## config.mk

```make
export PLATFORM = ihp-sg13g2
export DESIGN_NAME = multicycle_control_fsm_flat
export DESIGN_NICKNAME = d
export VERILOG_FILES = /design/src/rtl/multicycle_control_fsm_pkg.sv /design/src/rtl/multicycle_control_fsm_if.sv /design/src/rtl/multicycle_control_fsm_opcode_decoder.sv /design/src/rtl/multicycle_control_fsm.sv /design/src/flat_wrapper.sv
export SDC_FILE = /design/constraint.sdc
export NUM_CORES = 1
export LEC_CHECK = 0
export ABC_AREA = 1
export BUFFER_PORTS_ARGS = -buffer_cell sg13g2_buf_2
export CAP_MARGIN = 20
export CORE_MARGIN = 22
export CORE_UTILIZATION = 55
export DETAILED_ROUTE_END_ITERATION = 10
export HOLD_SLACK_MARGIN = 0.03
export PLACE_DENSITY_LB_ADDON = 0.15
export SYNTH_ARGS = -nofsm -noshare
export SYNTH_HDL_FRONTEND = slang
export SYNTH_HIERARCHICAL = 1
export SYNTH_SLANG_ARGS = --single-unit
export TNS_END_PERCENT = 50
```

## constraint.sdc

```tcl
create_clock -name clk -period 1.65 [get_ports clk]
set_clock_uncertainty 0.2 [all_clocks]
set_input_delay 0.165 -clock clk [delete_from_list [all_inputs] [get_ports clk]]
set_output_delay 0.165 -clock clk [all_outputs]
set_load 0.01 [all_outputs]
```

## src/rtl/multicycle_control_fsm_pkg.sv

```systemverilog
// Shared types and encodings for the Ripple-32 multi-cycle control unit.
package ripple_ctrl_pkg;

   // Controller states, in the order a typical instruction walks through them.
   typedef enum logic [2:0] {
      S_FETCH  = 3'd0,
      S_DECODE = 3'd1,
      S_EXEC   = 3'd2,
      S_MEM    = 3'd3,
      S_WB     = 3'd4,
      S_TRAP   = 3'd5
   } state_t;

   // RV32I major opcodes.
   localparam logic [6:0] OPC_LOAD   = 7'b0000011;
   localparam logic [6:0] OPC_STORE  = 7'b0100011;
   localparam logic [6:0] OPC_BRANCH = 7'b1100011;
   localparam logic [6:0] OPC_JALR   = 7'b1100111;
   localparam logic [6:0] OPC_JAL    = 7'b1101111;
   localparam logic [6:0] OPC_OP_IMM = 7'b0010011;
   localparam logic [6:0] OPC_OP     = 7'b0110011;
   localparam logic [6:0] OPC_LUI    = 7'b0110111;
   localparam logic [6:0] OPC_AUIPC  = 7'b0010111;
   localparam logic [6:0] OPC_SYSTEM = 7'b1110011;

   // ALU operation codes driven on alu_op.
   localparam logic [3:0] ALU_ADD  = 4'd0;
   localparam logic [3:0] ALU_SUB  = 4'd1;
   localparam logic [3:0] ALU_SLL  = 4'd2;
   localparam logic [3:0] ALU_SLT  = 4'd3;
   localparam logic [3:0] ALU_SLTU = 4'd4;
   localparam logic [3:0] ALU_XOR  = 4'd5;
   localparam logic [3:0] ALU_SRL  = 4'd6;
   localparam logic [3:0] ALU_SRA  = 4'd7;
   localparam logic [3:0] ALU_OR   = 4'd8;
   localparam logic [3:0] ALU_AND  = 4'd9;

   // Immediate formats.
   localparam logic [2:0] IMM_I = 3'd0;
   localparam logic [2:0] IMM_S = 3'd1;
   localparam logic [2:0] IMM_B = 3'd2;
   localparam logic [2:0] IMM_U = 3'd3;
   localparam logic [2:0] IMM_J = 3'd4;

   // Writeback source select.
   localparam logic [1:0] RES_ALU = 2'd0;
   localparam logic [1:0] RES_MEM = 2'd1;
   localparam logic [1:0] RES_PC4 = 2'd2;

   // ALU operand selects.
   localparam logic [1:0] SRC_A_RS1  = 2'd0;
   localparam logic [1:0] SRC_A_PC   = 2'd1;
   localparam logic [1:0] SRC_A_ZERO = 2'd2;
   localparam logic       SRC_B_RS2  = 1'b0;
   localparam logic       SRC_B_IMM  = 1'b1;

   // Trap causes reported on trap_cause.
   localparam logic [1:0] CAUSE_NONE    = 2'd0;
   localparam logic [1:0] CAUSE_ILLEGAL = 2'd1;
   localparam logic [1:0] CAUSE_ECALL   = 2'd2;
   localparam logic [1:0] CAUSE_TIMEOUT = 2'd3;

   // One-hot instruction class, registered by the FSM in DECODE.
   typedef struct packed {
      logic is_alu_reg;
      logic is_alu_imm;
      logic is_load;
      logic is_store;
      logic is_branch;
      logic is_jal;
      logic is_jalr;
      logic is_lui;
      logic is_auipc;
      logic is_system;
   } instr_class_t;

   // funct7b5 picks SUB only for register ADD; on funct3=101 it picks SRA
   // for both register and immediate shifts.
   function automatic logic [3:0] alu_decode(input logic [2:0] funct3,
                                             input logic       funct7b5,
                                             input logic       is_alu_reg);
      logic [3:0] op;
      op = ALU_ADD;
      case (funct3)
         3'b000:  op = (is_alu_reg && funct7b5) ? ALU_SUB : ALU_ADD;
         3'b001:  op = ALU_SLL;
         3'b010:  op = ALU_SLT;
         3'b011:  op = ALU_SLTU;
         3'b100:  op = ALU_XOR;
         3'b101:  op = funct7b5 ? ALU_SRA : ALU_SRL;
         3'b110:  op = ALU_OR;
         default: op = ALU_AND;
      endcase
      return op;
   endfunction

endpackage

```

## src/rtl/multicycle_control_fsm_if.sv

```systemverilog
// Shared memory port handshake between the control unit and memory.
interface multicycle_control_fsm_if;
   logic mem_req;
   logic mem_we;
   logic addr_src;
   logic mem_ready;

   modport master (output mem_req, output mem_we, output addr_src, input mem_ready);
   modport slave  (input mem_req, input mem_we, input addr_src, output mem_ready);
endinterface

```

## src/rtl/multicycle_control_fsm_opcode_decoder.sv

```systemverilog
// Combinational opcode classifier; also flags malformed shift-immediates.
import ripple_ctrl_pkg::*;

module opcode_decoder (
   input  logic [6:0]   opcode_i,
   input  logic [2:0]   funct3_i,
   input  logic [6:0]   funct7_i,
   output instr_class_t cls_o,
   output logic         illegal_o
);

   // Opcode to one-hot class; unknown opcodes and bad shift-immediate funct7 are illegal.
   always_comb begin
      cls_o     = '0;
      illegal_o = 1'b0;
      unique case (opcode_i)
         OPC_OP:     cls_o.is_alu_reg = 1'b1;
         OPC_OP_IMM: cls_o.is_alu_imm = 1'b1;
         OPC_LOAD:   cls_o.is_load    = 1'b1;
         OPC_STORE:  cls_o.is_store   = 1'b1;
         OPC_BRANCH: cls_o.is_branch  = 1'b1;
         OPC_JAL:    cls_o.is_jal     = 1'b1;
         OPC_JALR:   cls_o.is_jalr    = 1'b1;
         OPC_LUI:    cls_o.is_lui     = 1'b1;
         OPC_AUIPC:  cls_o.is_auipc   = 1'b1;
         OPC_SYSTEM: cls_o.is_system  = 1'b1;
         default:    illegal_o        = 1'b1;
      endcase
      // SLLI/SRLI/SRAI share funct3[1:0]=01; only funct7 0x00 or 0x20 is a valid shift.
      if (cls_o.is_alu_imm && (funct3_i[1:0] == 2'b01) &&
          (funct7_i != 7'h00) && (funct7_i != 7'h20)) begin
         illegal_o = 1'b1;
      end
   end

endmodule

```

## src/rtl/multicycle_control_fsm.sv

```systemverilog
// Multi-cycle control unit for the Ripple-32 RV32I core.
//
// state    | meaning
// ---------+-------------------------------------------------------------
// S_FETCH  | request instruction at PC; on ready latch IR and PC+4
// S_DECODE | classify opcode, register class/funct3/funct7b5, trap if bad
// S_EXEC   | drive ALU for the class; branches/jumps update PC here
// S_MEM    | load/store request at the ALU address
// S_WB     | one-cycle register file write
// S_TRAP   | sticky halt until reset; all enables low
import ripple_ctrl_pkg::*;

module multicycle_control_fsm #(
   parameter int MEM_TIMEOUT    = 16,
   parameter bit SUPPORT_SYSTEM = 1'b1
) (
   input  logic                            clk,
   input  logic                            rst_n,
   multicycle_control_fsm_if.master        mem,
   input  logic [31:0]                     instr_i,
   input  logic                            branch_taken_i,
   output logic                            ir_write_o,
   output logic                            pc_write_o,
   output logic                            pc_src_o,
   output logic                            reg_write_o,
   output logic [1:0]                      result_src_o,
   output logic [1:0]                      alu_src_a_o,
   output logic                            alu_src_b_o,
   output logic [2:0]                      imm_src_o,
   output logic [3:0]                      alu_op_o,
   output logic                            halted_o,
   output logic [1:0]                      trap_cause_o
);

   localparam int WAIT_W = (MEM_TIMEOUT > 1) ? $clog2(MEM_TIMEOUT + 1) : 1;
   localparam bit TIMEOUT_EN = (MEM_TIMEOUT > 0);
   // Trap is decided at the edge that would bring the count up to MEM_TIMEOUT.
   localparam logic [WAIT_W-1:0] WAIT_LAST = WAIT_W'((MEM_TIMEOUT > 0) ? MEM_TIMEOUT - 1 : 0);

   state_t            state_q, state_d;
   logic [WAIT_W-1:0] wait_q, wait_d;
   logic [1:0]        cause_q, cause_d;
   instr_class_t      cls_q, cls_d;
   logic [2:0]        funct3_q, funct3_d;
   logic              f7b5_q, f7b5_d;

   instr_class_t      dec_cls;
   logic              dec_illegal;
   logic              timeout_hit;

   logic              mem_req, mem_we, addr_src;
   logic              ir_write, pc_write, pc_src, reg_write;
   logic [1:0]        result_src, alu_src_a;
   logic              alu_src_b;
   logic [2:0]        imm_src;
   logic [3:0]        alu_op;

   logic [1:0]        ex_src_a;
   logic              ex_src_b;
   logic [2:0]        ex_imm;
   logic [3:0]        ex_op;

   logic              unused_instr;
   assign unused_instr = ^{instr_i[24:15], instr_i[11:7]};

   opcode_decoder u_dec (
      .opcode_i  (instr_i[6:0]),
      .funct3_i  (instr_i[14:12]),
      .funct7_i  (instr_i[31:25]),
      .cls_o     (dec_cls),
      .illegal_o (dec_illegal)
   );

   assign timeout_hit = TIMEOUT_EN && !mem.mem_ready && (wait_q == WAIT_LAST);

   // ALU operand/operation selects for the registered instruction class.
   always_comb begin
      ex_src_a = SRC_A_RS1;
      ex_src_b = SRC_B_RS2;
      ex_imm   = IMM_I;
      ex_op    = ALU_ADD;
      if (cls_q.is_alu_reg) begin
         ex_op = alu_decode(funct3_q, f7b5_q, 1'b1);
      end else if (cls_q.is_alu_imm) begin
         ex_src_b = SRC_B_IMM;
         ex_op    = alu_decode(funct3_q, f7b5_q, 1'b0);
      end else if (cls_q.is_lui) begin
         ex_src_a = SRC_A_ZERO;
         ex_src_b = SRC_B_IMM;
         ex_imm   = IMM_U;
      end else if (cls_q.is_auipc) begin
         ex_src_a = SRC_A_PC;
         ex_src_b = SRC_B_IMM;
         ex_imm   = IMM_U;
      end else if (cls_q.is_load) begin
         ex_src_b = SRC_B_IMM;
      end else if (cls_q.is_store) begin
         ex_src_b = SRC_B_IMM;
         ex_imm   = IMM_S;
      end else if (cls_q.is_branch) begin
         ex_src_a = SRC_A_PC;
         ex_src_b = SRC_B_IMM;
         ex_imm   = IMM_B;
      end else if (cls_q.is_jal) begin
         ex_src_a = SRC_A_PC;
         ex_src_b = SRC_B_IMM;
         ex_imm   = IMM_J;
      end else if (cls_q.is_jalr) begin
         ex_src_b = SRC_B_IMM;
      end
   end

   // Next-state, wait counter, trap cause and control output decode.
   always_comb begin
      state_d    = state_q;
      wait_d     = '0;
      cause_d    = cause_q;
      cls_d      = cls_q;
      funct3_d   = funct3_q;
      f7b5_d     = f7b5_q;
      mem_req    = 1'b0;
      mem_we     = 1'b0;
      addr_src   = 1'b0;
      ir_write   = 1'b0;
      pc_write   = 1'b0;
      pc_src     = 1'b0;
      reg_write  = 1'b0;
      result_src = RES_ALU;
      alu_src_a  = SRC_A_RS1;
      alu_src_b  = SRC_B_RS2;
      imm_src    = IMM_I;
      alu_op     = ALU_ADD;

      unique case (state_q)
         S_FETCH: begin
            mem_req = 1'b1;
            if (mem.mem_ready) begin
               ir_write = 1'b1;
               pc_write = 1'b1;
               state_d  = S_DECODE;
            end else if (timeout_hit) begin
               cause_d = CAUSE_TIMEOUT;
               state_d = S_TRAP;
            end else begin
               wait_d = wait_q + WAIT_W'(1);
            end
         end
         S_DECODE: begin
            cls_d    = dec_cls;
            funct3_d = instr_i[14:12];
            f7b5_d   = instr_i[30];
            if (dec_illegal) begin
               cause_d = CAUSE_ILLEGAL;
               state_d = S_TRAP;
            end else if (dec_cls.is_system) begin
               cause_d = SUPPORT_SYSTEM ? CAUSE_ECALL : CAUSE_ILLEGAL;
               state_d = S_TRAP;
            end else begin
               state_d = S_EXEC;
            end
         end
         S_EXEC: begin
            alu_src_a = ex_src_a;
            alu_src_b = ex_src_b;
            imm_src   = ex_imm;
            alu_op    = ex_op;
            if (cls_q.is_branch) begin
               pc_src   = 1'b1;
               pc_write = branch_taken_i;
               state_d  = S_FETCH;
            end else if (cls_q.is_jal || cls_q.is_jalr) begin
               pc_src   = 1'b1;
               pc_write = 1'b1;
               state_d  = S_WB;
            end else if (cls_q.is_load || cls_q.is_store) begin
               state_d = S_MEM;
            end else if (cls_q.is_alu_reg || cls_q.is_alu_imm ||
                         cls_q.is_lui || cls_q.is_auipc) begin
               state_d = S_WB;
            end else begin
               state_d = S_FETCH;
            end
         end
         S_MEM: begin
            mem_req   = 1'b1;
            mem_we    = cls_q.is_store;
            addr_src  = 1'b1;
            alu_src_a = ex_src_a;
            alu_src_b = ex_src_b;
            imm_src   = ex_imm;
            alu_op    = ex_op;
            if (mem.mem_ready) begin
               state_d = cls_q.is_store ? S_FETCH : S_WB;
            end else if (timeout_hit) begin
               cause_d = CAUSE_TIMEOUT;
               state_d = S_TRAP;
            end else begin
               wait_d = wait_q + WAIT_W'(1);
            end
         end
         S_WB: begin
            reg_write = 1'b1;
            if (cls_q.is_load) begin
               result_src = RES_MEM;
            end else if (cls_q.is_jal || cls_q.is_jalr) begin
               result_src = RES_PC4;
            end
            state_d = S_FETCH;
         end
         S_TRAP: begin
            state_d = S_TRAP;
         end
         default: begin
            state_d = S_FETCH;
         end
      endcase

      // Reset parks the state in FETCH; keep the fetch request quiet until release.
      if (!rst_n) begin
         mem_req  = 1'b0;
         ir_write = 1'b0;
         pc_write = 1'b0;
      end
   end

   // State, class and trap bookkeeping registers.
   always_ff @(posedge clk or negedge rst_n) begin
      if (!rst_n) begin
         state_q  <= S_FETCH;
         wait_q   <= '0;
         cause_q  <= CAUSE_NONE;
         cls_q    <= '0;
         funct3_q <= 3'd0;
         f7b5_q   <= 1'b0;
      end else begin
         state_q  <= state_d;
         wait_q   <= wait_d;
         cause_q  <= cause_d;
         cls_q    <= cls_d;
         funct3_q <= funct3_d;
         f7b5_q   <= f7b5_d;
      end
   end

   assign mem.mem_req  = mem_req;
   assign mem.mem_we   = mem_we;
   assign mem.addr_src = addr_src;
   assign ir_write_o   = ir_write;
   assign pc_write_o   = pc_write;
   assign pc_src_o     = pc_src;
   assign reg_write_o  = reg_write;
   assign result_src_o = result_src;
   assign alu_src_a_o  = alu_src_a;
   assign alu_src_b_o  = alu_src_b;
   assign imm_src_o    = imm_src;
   assign alu_op_o     = alu_op;
   assign halted_o     = (state_q == S_TRAP);
   assign trap_cause_o = cause_q;

endmodule

```

## src/flat_wrapper.sv

```systemverilog
// flat-port wrapper written by rule: the top's interface ports become plain ports
module multicycle_control_fsm_flat 
#(
   parameter int MEM_TIMEOUT    = 16,
   parameter bit SUPPORT_SYSTEM = 1'b1
)
  (clk, rst_n, instr_i, branch_taken_i, ir_write_o, pc_write_o, pc_src_o, reg_write_o, result_src_o, alu_src_a_o, alu_src_b_o, imm_src_o, alu_op_o, halted_o, trap_cause_o, mem_mem_req, mem_mem_we, mem_addr_src, mem_mem_ready);
  multicycle_control_fsm_if mem_i ();
  input  logic clk;
  input  logic rst_n;
  input  logic [31:0] instr_i;
  input  logic branch_taken_i;
  output logic ir_write_o;
  output logic pc_write_o;
  output logic pc_src_o;
  output logic reg_write_o;
  output logic [1:0] result_src_o;
  output logic [1:0] alu_src_a_o;
  output logic alu_src_b_o;
  output logic [2:0] imm_src_o;
  output logic [3:0] alu_op_o;
  output logic halted_o;
  output logic [1:0] trap_cause_o;
  output wire logic [$bits(mem_i.mem_req)-1:0] mem_mem_req;
  output wire logic [$bits(mem_i.mem_we)-1:0] mem_mem_we;
  output wire logic [$bits(mem_i.addr_src)-1:0] mem_addr_src;
  input wire logic [$bits(mem_i.mem_ready)-1:0] mem_mem_ready;
  assign mem_mem_req = mem_i.mem_req;
  assign mem_mem_we = mem_i.mem_we;
  assign mem_addr_src = mem_i.addr_src;
  assign mem_i.mem_ready = mem_mem_ready;
  multicycle_control_fsm #(.MEM_TIMEOUT(MEM_TIMEOUT), .SUPPORT_SYSTEM(SUPPORT_SYSTEM)) u_core (.clk(clk), .rst_n(rst_n), .mem(mem_i), .instr_i(instr_i), .branch_taken_i(branch_taken_i), .ir_write_o(ir_write_o), .pc_write_o(pc_write_o), .pc_src_o(pc_src_o), .reg_write_o(reg_write_o), .result_src_o(result_src_o), .alu_src_a_o(alu_src_a_o), .alu_src_b_o(alu_src_b_o), .imm_src_o(imm_src_o), .alu_op_o(alu_op_o), .halted_o(halted_o), .trap_cause_o(trap_cause_o));
endmodule
```

==> impl_results.md, run 1 <==
- Detailed-router iteration count before antenna repair: 4
- Overall die area: 0.0127 mm^2
- Worst slew margin: 90.3%
- Placed Instances: 246
- Metal2 Routed Length: approximately 3000 um
- Maximum resistive drop on vdd: 4760 uV
- Achievable frequency: 629 MHz
- Max-fanout violation count: 0
- Initial Util: 55.8%
- Detailed Route WL: about 5600 um
- Setup repair after global routing missed its margin: no
- Area leader, netlist: sg13g2_dfrbpq_1
- Post-Syn Area per Cell: 13.2 um^2
- Total congestion overflow: 0
- FILL cells: ~240
- Power density cells: approximately 480 mW/mm^2
- Detailed Route Iter0 Violations: 77
- Buffers from clock root to sink, at most: 2
- Ant. Diodes: 0
- Sink count of the clock tree: 23
- Crit Reg-Reg Endpoint: u_core/cls_q[9]
- Number of placed I/O pins: a little under 60
- Post-synth design cell area: about 0.0026 mm^2
- Max-cap check violation count: 0
- Number of library cell types mapped by synthesis: 19
- Clock edge transition at the registers on the reported setup and hold paths: ~0.07 ns
- Total Negative Setup Slacks: 0 ns
- Worst reg2reg setup slack: roughly 0.36 ns
- Via count of the first global-routing pass: between 1,000 and 1,500
- Class of the tightest hold or removal check: input port to flop
- Fraction of Metal3 tracks used by global routing: 9.60%
- Detailed-route vias per instance: around 5.7
- Hold Path Stages: 6
- Weighted congestion at the end of routability-driven global placement: around 0.52
- Inserted tap cell count: 0
- Routed length on Metal3: between 2000 and 2500 um
- Share of layout cells above drive strength 1: 24.3%
- Synthesis-to-finish area growth: 24.9%
- Fraction of the cycle the final worst path needs: around 96%
- Slew at the pin with the worst max-slew slack: around 0.24 ns
- Final critical-path required period: around 1.6 ns
- Arrival time worst endpoint: 1.46 ns
- Die Y: around 110 um
- Endpoint kind of the worst setup timing path: flop
- Detail Route Metal4 WL: ~280 um
- Global-route wire length before repair: around 9000 um
- Post-Syn Instances: just under 200
- Biggest area contributors in the synthesized netlist: sg13g2_dfrbpq_1, sg13g2_nand2_1, sg13g2_nor3_1
- Sequential element share of the synthesized area: a little over two fifths
- Destination of the worst hold path: u_core/cls_q[5]
- TritonCTS clock tree: done
- Floorplan Core Area: 0.00467 mm^2
- Lkg Pwr: around 0.11 uW
- Total count of max-transition violations in the final report: 0
- Die W: about 110 um
- Warnings, synthesis: 5
- GR Layer Usage Metal4: 0%
- Total via count after detailed routing: approximately 1,500
- Synth top area share: 43.2%
- Fraction of Metal2 tracks used by global routing: between 10% and 20%
- Quantity of I/O buffers inserted on ports: 42
- Post-detailed-route count of antenna-violating nets: 0
- Number of hold violations in the final report: 0
- Final cell count without fillers: 263
- Result of the run: completed
- Min-delay src: instr_i[2]
- Total of flip-flops plus latches after synthesis: 23
- Clock latency at the later pin of the worst-skew pair: around 0.2 ns
- Peak-usage layer in the global routing report: Metal2
- Core Rows: 18
- Source of the worst register-to-register timing path: u_core/state_q[0]
- Data required time of the critical path: 1.52 ns
- Final layout net count: 300
- Dpl hpwl: roughly 4400 um
- CP Max Fanout: 3
- Syn nets: 233
- Gr usage total: roughly 6.5%
- Routed WL per cell: ~21 um
- Final setup vio count: 0
- Maximum level of the CTS H-tree: 2
- Kind of launch point of the worst setup path: input port
- Number of antenna violations at the first check in global routing: 0
- CTS Root Cell: sg13g2_buf_2
- DRC viols: 0
- Startpoint-to-endpoint class of the critical path: input port to flop
- Reg2reg path depth: 6
- Pin count of the biggest net entering global routing: 9
- Total clock buffers created by CTS: 5
[through the flow]
stage               util, %  power [uW]  instance area [um^2]  setup slack (ns)  hold slack, ns
finish                 69.7        1570                  3260            0.0605          0.0576
global route           69.7        1650                  3260            0.0129          0.0558
CTS                    69.5        1570                  3250            0.0501          0.0501
detailed placement     65.0        1380                  3030             0.233          0.0777
global placement       65.0        1370                  3030             0.244          0.0705
floorplan                 -        1240                  2610             0.465          0.0592
[layout by cell type, fill, tap and decap left out, drive strengths merged]
cell and count:
a21oi 8, a221oi 1, buf 57, dfrbpq 23
dlygate4sd3 10, inv 30, mux2 6, nand2 37
nand2b 1, nand3 13, nor2 31, nor2b 5
nor3 23, nor4 2, o21ai 16
[registers in the layout, indices dropped and copies added, names as in the netlist]
signal,count
u_core/wait_q,5
u_core/f7b5_q,1
u_core/funct3_q,3
u_core/trap_cause_o,2
u_core/cls_q,9
u_core/state_q,3
[metal layers]
layer / share of wire, % / vias to the layer above
Metal3: 41 / 45
Metal4: 5.0 / 2
Metal5: 0.38 / -
Metal2: 53 / 674
Metal1: - / 789
[power by group]
group	internal, uW	total [uW]	switching (uW)
Clock	62.7	184	121
Sequential	894	962	67.6
Combinational	189	424	235
[repair_timing]
item | in CTS | in global routing
hold buffers | 10 | 0
setup buffers | 0 | 1
endpoints found under the hold margin | 14 | 0
endpoints found under the setup margin | 0 | 5
gates resized for setup | 0 | 0
[kinds of logic (layout without fill, tap and decap cells)]
kind of cell	after synthesis	count (layout)	synth area share, %
AND/OR/NAND/NOR	112	112	36.5
buffers and inverters	31	97	7.17
AO/OA/AOI/OAI	25	25	8.91
flip-flops	23	23	43.2
multiplexers	6	6	4.18
[worst max-delay path: stages]
cell and delay (ns):
sg13g2_dlygate4sd3_1 0.36, sg13g2_buf_2 0.09, sg13g2_nor2_2 0.06, sg13g2_inv_1 0.05, sg13g2_nor2_2 0.06, sg13g2_nand2_1 0.09, sg13g2_nor3_1 0.09, sg13g2_dlygate4sd3_1 0.39
sg13g2_nand2_1 0.05, sg13g2_o21ai_1 0.04
[worst max path at each step]
stage,from,endpoint,depth (start not counted)
global placement,instr_i[4],u_core/state_q[2],11
CTS,instr_i[4],u_core/state_q[1],12
detailed placement,instr_i[4],u_core/state_q[1],11
floorplan,instr_i[2],u_core/state_q[0],9
global route,instr_i[3],u_core/state_q[1],12
finish,instr_i[3],u_core/cls_q[7],10
[cell usage after synthesis]
cell,instances
sg13g2_a21oi_1,8
sg13g2_a221oi_1,1
sg13g2_buf_2,2
sg13g2_dfrbpq_1,23
sg13g2_inv_1,25
sg13g2_inv_2,3
sg13g2_inv_4,1
sg13g2_mux2_1,6
sg13g2_nand2_1,31
sg13g2_nand2_2,6
sg13g2_nand2b_1,1
sg13g2_nand3_1,13
sg13g2_nor2_1,26
sg13g2_nor2_2,5
sg13g2_nor2b_1,5
sg13g2_nor3_1,21
sg13g2_nor3_2,2
sg13g2_nor4_1,2
sg13g2_o21ai_1,16
[layout make-up]
| cell class | instances | area, um^2 | area share (%) |
|---|---|---|---|
| Sequential cell | 23 | 1130 | 34.6 |
| Multi-Input combinational cell | 143 | 1290 | 39.7 |
| Timing Repair Buffer | 62 | 617 | 19.0 |
| Clock buffer | 5 | 45.4 | 1.39 |
| Clock inverter | 1 | 5.44 | 0.167 |
| Inverter | 29 | 169 | 5.18 |
No activity file was read; power rests on OpenSTA's default activity.
==> run 2: changes to the inputs <==
Settings changed: ABC_AREA 1 to 0, CORE_ASPECT_RATIO from default to 1.4, CORE_UTILIZATION 55 to 38, GPL_ROUTABILITY_DRIVEN from default to 0.
==> impl_results.md, run 2 <==
- Result of the run: completed (unchanged)
- Class of the tightest hold or removal check: input port to flop (unchanged)
- Worst setup path start: u_core/state_q[1] (was instr_i[3])
- Synth top area share: 43.9% (was 43.2%)
- Slew at the pin with the worst max-slew slack: 0.307 ns (was 0.242 ns)
- TritonCTS clock tree: done (unchanged)
- Arrival time worst endpoint: 1.18 ns (was 1.46 ns)
- Maximum level of the CTS H-tree: 2 (unchanged)
- Cell types with the highest counts after synthesis: sg13g2_dfrbpq_1, sg13g2_nor2_1, sg13g2_nor3_1 (was sg13g2_nand2_1, sg13g2_nor2_1, sg13g2_inv_1)
- Final critical-path required period: 1.54 ns (was 1.59 ns)
- Reg2reg path depth: 4 (was 6)
- Largest incremental delay on the critical path: 0.26 ns (was 0.39 ns)
- Clock edge transition at the registers on the reported setup and hold paths: 0.05 ns (was 0.07 ns)
- Share of total power in the clock network: 22.8% (was 11.7%)
- Buffers from clock root to sink, at most: 2 (unchanged)
- DRC viols: 0 (unchanged)
- Max-fanout violation count: 0 (unchanged)
- Post-Syn Area per Cell: 15.6 um^2 (was 13.2 um^2)
- Post-detailed-route count of antenna-violating nets: 0 (unchanged)
- Achievable frequency: 649 MHz (was 629 MHz)
- Crit Reg-Reg Endpoint: u_core/cls_q[9] (unchanged)
- Source of the worst register-to-register timing path: u_core/state_q[0] (unchanged)
- Data required time of the critical path: 1.28 ns (was 1.52 ns)
- Critical path buffers and inverters: 1 (was 4)
- Via count of the first global-routing pass: 1,261 (was 1,476)
- Endpoint kind of the worst setup timing path: primary output (was flop)
- Number of library cell types mapped by synthesis: 26 (was 19)
- Switching share of total power: 14.2% (was 27.0%)
- Worst slew margin: 87.7% (was 90.3%)
- Post-Syn Instances: 165 (was 197)
- Lkg Pwr: 0.223 uW (was 0.105 uW)
- Top flip-flop cell by instance count after synthesis: sg13g2_dfrbpq_1 (unchanged)
- Fraction of the cycle the final worst path needs: 93.4% (was 96.3%)
- Post-synth design cell area: 0.00257 mm^2 (was 0.00261 mm^2)
- Total congestion overflow: 0 (unchanged)
- Gr usage total: 4.83% (was 6.48%)
- Most frequent standard cell in the layout excluding fill and tap cells: sg13g2_buf_2 (unchanged)
- Inserted tap cell count: 0 (unchanged)
- FILL cells: 398 (was 244)
- Die Y: 141 um (was 113 um)
- Total count of max-transition violations in the final report: 0 (unchanged)
- Top Registers: u_core/cls_q: 9 flops, u_core/wait_q: 5 flops (unchanged)
- Highest-count cells in the layout ignoring fill and taps: sg13g2_buf_2, sg13g2_dfrbpq_1, sg13g2_nor2_1 (was sg13g2_buf_2, sg13g2_nand2_1, sg13g2_inv_1, sg13g2_nor2_1, sg13g2_dfrbpq_1)
- Internal power summed over all cells: 874 uW (was 1150 uW)
- Final setup vio count: 0 (unchanged)
- CTS Root Cell: sg13g2_buf_4 (was sg13g2_buf_2)
- Biggest area contributors in the synthesized netlist: sg13g2_dfrbpq_1, sg13g2_mux2_1, sg13g2_nor3_1 (was sg13g2_dfrbpq_1, sg13g2_nand2_1, sg13g2_nor3_1)
- Clock latency at the later pin of the worst-skew pair: 0.19 ns (was 0.20 ns)
- Detailed Route Iter0 Violations: 64 (was 77)
- Number of hold violations in the final report: 0 (unchanged)
- Initial Util: 39.3% (was 55.8%)
- Power after layout: 1020 uW (was 1570 uW)
- Pin count of the biggest net entering global routing: 9 (unchanged)
- Floorplan Core Area: 0.00653 mm^2 (was 0.00467 mm^2)
- Final layout net count: 263 (was 300)
- Total via count after detailed routing: 1,358 (was 1,510)
- Global-route wire length before repair: 8240 um (was 8960 um)
- Combinational share of power: 5.5% (was 27.0%)
- Synthesis-to-finish area growth: 23.5% (was 24.9%)
- Startpoint-to-endpoint class of the critical path: flop to primary output (was input port to flop)
- Sink count of the clock tree: 23 (unchanged)
- Syn nets: 201 (was 233)
- Number of antenna violations at the first check in global routing: 0 (unchanged)
- Power density cells: 321 mW/mm^2 (was 482 mW/mm^2)
- Critical path's slowest cell: sg13g2_dfrbpq_1 (was sg13g2_dlygate4sd3_1)
- Dpl hpwl: 4690 um (was 4450 um)
- Worst setup path endpoint: imm_src_o[2] (was u_core/cls_q[7])
- Routed WL per cell: 25.0 um (was 21.3 um)
- Sw Pwr: 144 uW (was 423 uW)
- Number of gates on the worst path with buffers counted: 4 (was 10)
- Reg with most FFs: u_core/cls_q (unchanged)
- Ant. Diodes: 0 (unchanged)
- Part of the total power dissipated in sequential elements: 71.7% (was 61.3%)
- Overall die area: 0.0160 mm^2 (was 0.0127 mm^2)
- Area leader, netlist: sg13g2_dfrbpq_1 (unchanged)
- Kind of launch point of the worst setup path: flop (was input port)
- Sequential element share of the synthesized area: 43.9% (was 43.2%)
- Cell with the most instances after synthesis: sg13g2_dfrbpq_1 (was sg13g2_nand2_1)
- Ordered list of cells on the worst path: nor2b_1 -> nand2_1 -> nor4_1 -> buf_2 (was dlygate4sd3_1 -> buf_2 -> nor2_2 -> inv_1 -> nor2_2 -> nand2_1 -> nor3_1 -> dlygate4sd3_1 -> nand2_1 -> o21ai_1)
- Total Negative Setup Slacks: 0 ns (unchanged)
- Detailed-route vias per instance: 6.01 (was 5.74)
- Number of placed I/O pins: 58 (unchanged)
- Total of flip-flops plus latches after synthesis: 23 (unchanged)
- Max FFs per register: 9 (unchanged)
- Area of all placed cells without fillers: 0.00317 mm^2 (was 0.00326 mm^2)
- Max-cap check violation count: 0 (unchanged)
- Worst reg2reg setup slack: 0.27 ns (was 0.36 ns)
- Hold Path Stages: 3 (was 6)
- Setup repair after global routing missed its margin: no (unchanged)
- Detailed-router iteration count before antenna repair: 4 (unchanged)
- CP Max Fanout: 6 (was 3)
- Total clock buffers created by CTS: 5 (unchanged)
- Share of layout cells above drive strength 1: 23.9% (was 24.3%)
- Die W: 113 um (about the same)
- Warnings, synthesis: 5 (unchanged)
- Instance area at placement: 0.00296 mm^2 (was 0.00303 mm^2)
- Maximum resistive drop on vdd: 4500 uV (was 4760 uV)
- Detailed Route WL: 5650 um (was 5590 um)
- Buffer count from post-CTS setup fixing: 0 (unchanged)
- Core Rows: 25 (was 18)
- Quantity of I/O buffers inserted on ports: 42 (unchanged)
- Family with the most delay on the worst path: simple AND/OR/NAND/NOR gates (was buffers and inverters)
-- run 2: worst min-delay path, cell delays in order --
cell	delay, ns
sg13g2_buf_2	0.09
sg13g2_nand2b_1	0.09
sg13g2_o21ai_1	0.06
-- run 2: area by class of cell --
cell class	instances	area (um^2)	area share [%]
clock buffers	5	72.6	2.29
clock inverters	1	5.44	0.172
inverters	11	59.9	1.89
multi-input cells	129	1330	42.1
flip-flops and latches	23	1130	35.5
repair buffers	57	572	18.0
-- run 2: what timing repair did --
item,in CTS,in global routing
hold buffers,8,0
endpoints found under the hold margin,9,0
gates resized for setup,0,0
-- run 2: metal layers --
layer	track usage (%)	vias to the layer above	wire, um
Metal1	-	720	-
Metal2	13.4	598	3140
Metal3	6.79	40	2310
Metal4	0	0	200
Metal5	0	-	0
-- run 2: logic make-up (layout without fill, tap and decap cells) --
group	count (synthesis)	in the layout	share of synthesized area, %
and+or+nand+nor	94	94	34.6
DFF	23	23	43.9
AOI/OAI and AO/OA	21	21	7.84
buffers and inverters	13	74	4.17
muxes	11	11	7.77
xor gates and xnor gates	3	3	1.70
-- run 2: worst min-delay path by stage --
stage,from,slack [ns],endpoint
after floorplan,rst_n,0.06,u_core/cls_q[1]
after global placement,u_core/wait_q[4],0.07,u_core/wait_q[4]
after detailed placement,u_core/wait_q[4],0.07,u_core/wait_q[4]
after CTS,instr_i[4],0.04,u_core/cls_q[6]
after global routing,instr_i[4],0.05,u_core/cls_q[6]
final,mem_mem_ready,0.05,u_core/state_q[1]
-- run 2: power groups by stage --
| stage | Combinational (uW) | Sequential [uW] | Clock (uW) |
|---|---|---|---|
| 6_report | 56.5 | 730 | 232 |
| 3_3_place_gp | 43.3 | 739 | 0 |
| 2_1_floorplan | 12.3 | 740 | 0 |
| 5_1_grt | 60.9 | 729 | 257 |
| 4_1_cts | 56.3 | 730 | 239 |
| 3_5_place_dp | 45.3 | 739 | 0 |
-- run 2: per-stage QoR --
| stage | hold slack, ns | setup slack (ns) | std cells | utilization [%] |
|---|---|---|---|---|
| floorplan | 0.0597 | 0.389 | 165 | - |
| global placement | 0.0695 | 0.101 | 212 | 45.3 |
| detailed placement | 0.0719 | 0.0564 | 212 | 45.3 |
| CTS | 0.0442 | 0.118 | 226 | 48.5 |
| global route | 0.0450 | 0.0427 | 226 | 48.5 |
| finish | 0.0528 | 0.109 | 226 | 48.5 |
==> run 3: changes to the inputs <==
Settings changed: CORE_ASPECT_RATIO 1.4 to default, CORE_UTILIZATION 38 to 39.
==> impl_results.md, run 3 (same netlist as run 2, synthesis figures left out) <==
- CP Max Fanout: 6 (unchanged)
- Quantity of I/O buffers inserted on ports: 42 (unchanged)
- Gr usage total: 4.85% (was 4.83%)
- Post-detailed-route count of antenna-violating nets: 0 (unchanged)
- Number of hold violations in the final report: 0 (unchanged)
- Top Registers: u_core/cls_q: 9 flops, u_core/wait_q: 5 flops (unchanged)
- Inserted tap cell count: 0 (unchanged)
- Max-cap check violation count: 0 (unchanged)
- Detailed-router iteration count before antenna repair: 4 (unchanged)
- Reg with most FFs: u_core/cls_q (unchanged)
- Initial Util: 40.1% (was 39.3%)
- Synthesis-to-finish area growth: 24.1% (was 23.5%)
- Core Rows: 21 (was 25)
- Total count of max-transition violations in the final report: 0 (unchanged)
- Buffer count from post-CTS setup fixing: 0 (unchanged)
- Total clock buffers created by CTS: 5 (unchanged)
- Routed WL per cell: 24.0 um (was 25.0 um)
- Detailed Route WL: 5440 um (was 5650 um)
- Arrival time worst endpoint: 1.18 ns (about the same)
- Detailed-route vias per instance: 5.85 (was 6.01)
- Global-route wire length before repair: 8340 um (was 8240 um)
- Data required time of the critical path: 1.28 ns (about the same)
- Most frequent standard cell in the layout excluding fill and tap cells: sg13g2_buf_2 (unchanged)
- Die Y: 125 um (was 141 um)
- Highest-count cells in the layout ignoring fill and taps: sg13g2_buf_2, sg13g2_dfrbpq_1, sg13g2_nor2_1 (unchanged)
- Maximum resistive drop on vdd: 1690 uV (was 4500 uV)
- Sink count of the clock tree: 23 (unchanged)
- FILL cells: 375 (was 398)
- CTS Root Cell: sg13g2_buf_4 (unchanged)
- Total congestion overflow: 0 (unchanged)
- Number of placed I/O pins: 58 (unchanged)
- Achievable frequency: 649 MHz (about the same)
- Lkg Pwr: 0.218 uW (was 0.223 uW)
- Fraction of the cycle the final worst path needs: 93.4% (about the same)
- Fraction of Metal3 tracks used by global routing: 6.64% (was 6.79%)
- Ordered list of cells on the worst path: nor2b_1 -> nand2_1 -> nor4_1 -> buf_2 (unchanged)
- Family with the most delay on the worst path: simple AND/OR/NAND/NOR gates (unchanged)
- Startpoint-to-endpoint class of the critical path: flop to primary output (unchanged)
- Fraction of Metal2 tracks used by global routing: 13.7% (was 13.4%)
- Clock latency at the later pin of the worst-skew pair: 0.19 ns (about the same)
- DRC viols: 0 (unchanged)
- Max-fanout violation count: 0 (unchanged)
- Final critical-path required period: 1.54 ns (about the same)
- Final setup vio count: 0 (unchanged)
- Setup repair after global routing missed its margin: no (unchanged)
- Number of antenna violations at the first check in global routing: 0 (unchanged)
- Final cell count without fillers: 227 (was 226)
- Peak-usage layer in the global routing report: Metal2 (unchanged)
- Largest incremental delay on the critical path: 0.25 ns (was 0.26 ns)
- Result of the run: completed (unchanged)
- Critical path buffers and inverters: 1 (unchanged)
- Floorplan Core Area: 0.00640 mm^2 (was 0.00653 mm^2)
- Kind of launch point of the worst setup path: flop (unchanged)
- Share of layout cells above drive strength 1: 23.8% (was 23.9%)
- Via count of the first global-routing pass: 1,305 (was 1,261)
- Maximum level of the CTS H-tree: 2 (unchanged)
- Slew at the pin with the worst max-slew slack: 0.276 ns (was 0.307 ns)
- Detailed Route Iter0 Violations: 69 (was 64)
- Dpl hpwl: 4510 um (was 4690 um)
- Critical path's slowest cell: sg13g2_dfrbpq_1 (unchanged)
- Buffers from clock root to sink, at most: 2 (unchanged)
- Max FFs per register: 9 (unchanged)
- Class of the tightest hold or removal check: input port to flop (unchanged)
- Endpoint kind of the worst setup timing path: primary output (unchanged)
- Power density cells: 318 mW/mm^2 (was 321 mW/mm^2)
- Total via count after detailed routing: 1,329 (was 1,358)
- Pin count of the biggest net entering global routing: 9 (unchanged)
- Overall die area: 0.0157 mm^2 (was 0.0160 mm^2)
- TritonCTS clock tree: done (unchanged)
- Total Negative Setup Slacks: 0 ns (unchanged)
- Ant. Diodes: 0 (unchanged)
- Final layout net count: 264 (was 263)
- Worst slew margin: 89.0% (was 87.7%)
- Die W: 125 um (was 113 um)
- GR Layer Usage Metal4: 0% (unchanged)
- Placed Instances: 213 (was 212)
- Clock edge transition at the registers on the reported setup and hold paths: 0.04 ns (was 0.05 ns)
==> run 3: cell types whose count changed in the layout (fill, tap and decap cells not counted) <==
cell,previous run,this run
sg13g2_buf_4,6,5
sg13g2_buf_1,5,6
sg13g2_buf_8,0,1
==> run 3: per-layer routing <==
layer / vias to the layer above / share of wire (%) / wire length, um
Metal1: 722 / - / -
Metal5: - / 0 / 0
Metal4: 0 / 2.9 / 158
Metal3: 38 / 36 / 1970
Metal2: 569 / 61 / 3310
==> run 3: power by group <==
group / internal, uW / switching [uW]
Clock: 113 / 113
Combinational: 30.1 / 25.9
Sequential: 731 / 0
==> run 3: what timing repair did <==
action / CTS / global route
gates resized for setup: 0 / 0
hold buffers: 8 / 0
endpoints found under the hold margin: 8 / 0
==> run 3: final cells by class <==
| type | instances | area [um^2] | share of cell area (%) |
|---|---|---|---|
| Clock buffer | 5 | 72.6 | 2.28 |
| Clock inverter | 1 | 5.44 | 0.171 |
| Inverter | 11 | 59.9 | 1.88 |
| Multi-Input combinational cell | 129 | 1330 | 41.9 |
| Sequential cell | 23 | 1130 | 35.4 |
| Timing Repair Buffer | 58 | 588 | 18.5 |
==> run 3: path summary, 6_finish.rpt <==
check,to,depth (start not counted),slack [ns],startpoint
setup / recovery,imm_src_o[2],4,0.11,u_core/state_q[1]
hold / removal,u_core/cls_q[6],3,0.05,instr_i[4]
setup reg to reg,u_core/funct3_q[1],4,0.25,u_core/state_q[0]
hold reg to reg,u_core/wait_q[4],1,0.08,u_core/wait_q[4]
max in group asynchronous,u_core/trap_cause_o[0],3,0.61,rst_n
min in group asynchronous,u_core/wait_q[4],2,0.35,rst_n
==> run 3: worst register-to-register path, delay by kind of cell, from the launching register on <==
kind / cells / stage delay, ns
AND/OR/NAND/NOR: 2 / 0.46
buffers and inverters: 1 / 0.19
flip-flops: 1 / 0.27
multiplexers: 1 / 0.17
==> run 3: through the flow <==
step,hold slack [ns],util (%),worst slack [ns],cell area (um^2),total power [uW]
finish,0.0464,49.8,0.109,3190,1010
global route,0.0443,49.8,0.0226,3190,1040
CTS,0.0409,49.8,0.119,3190,1020
detailed placement,0.0730,46.5,0.0676,2980,785
global placement,0.0719,46.5,0.100,2980,783
floorplan,0.0597,-,0.389,2570,752
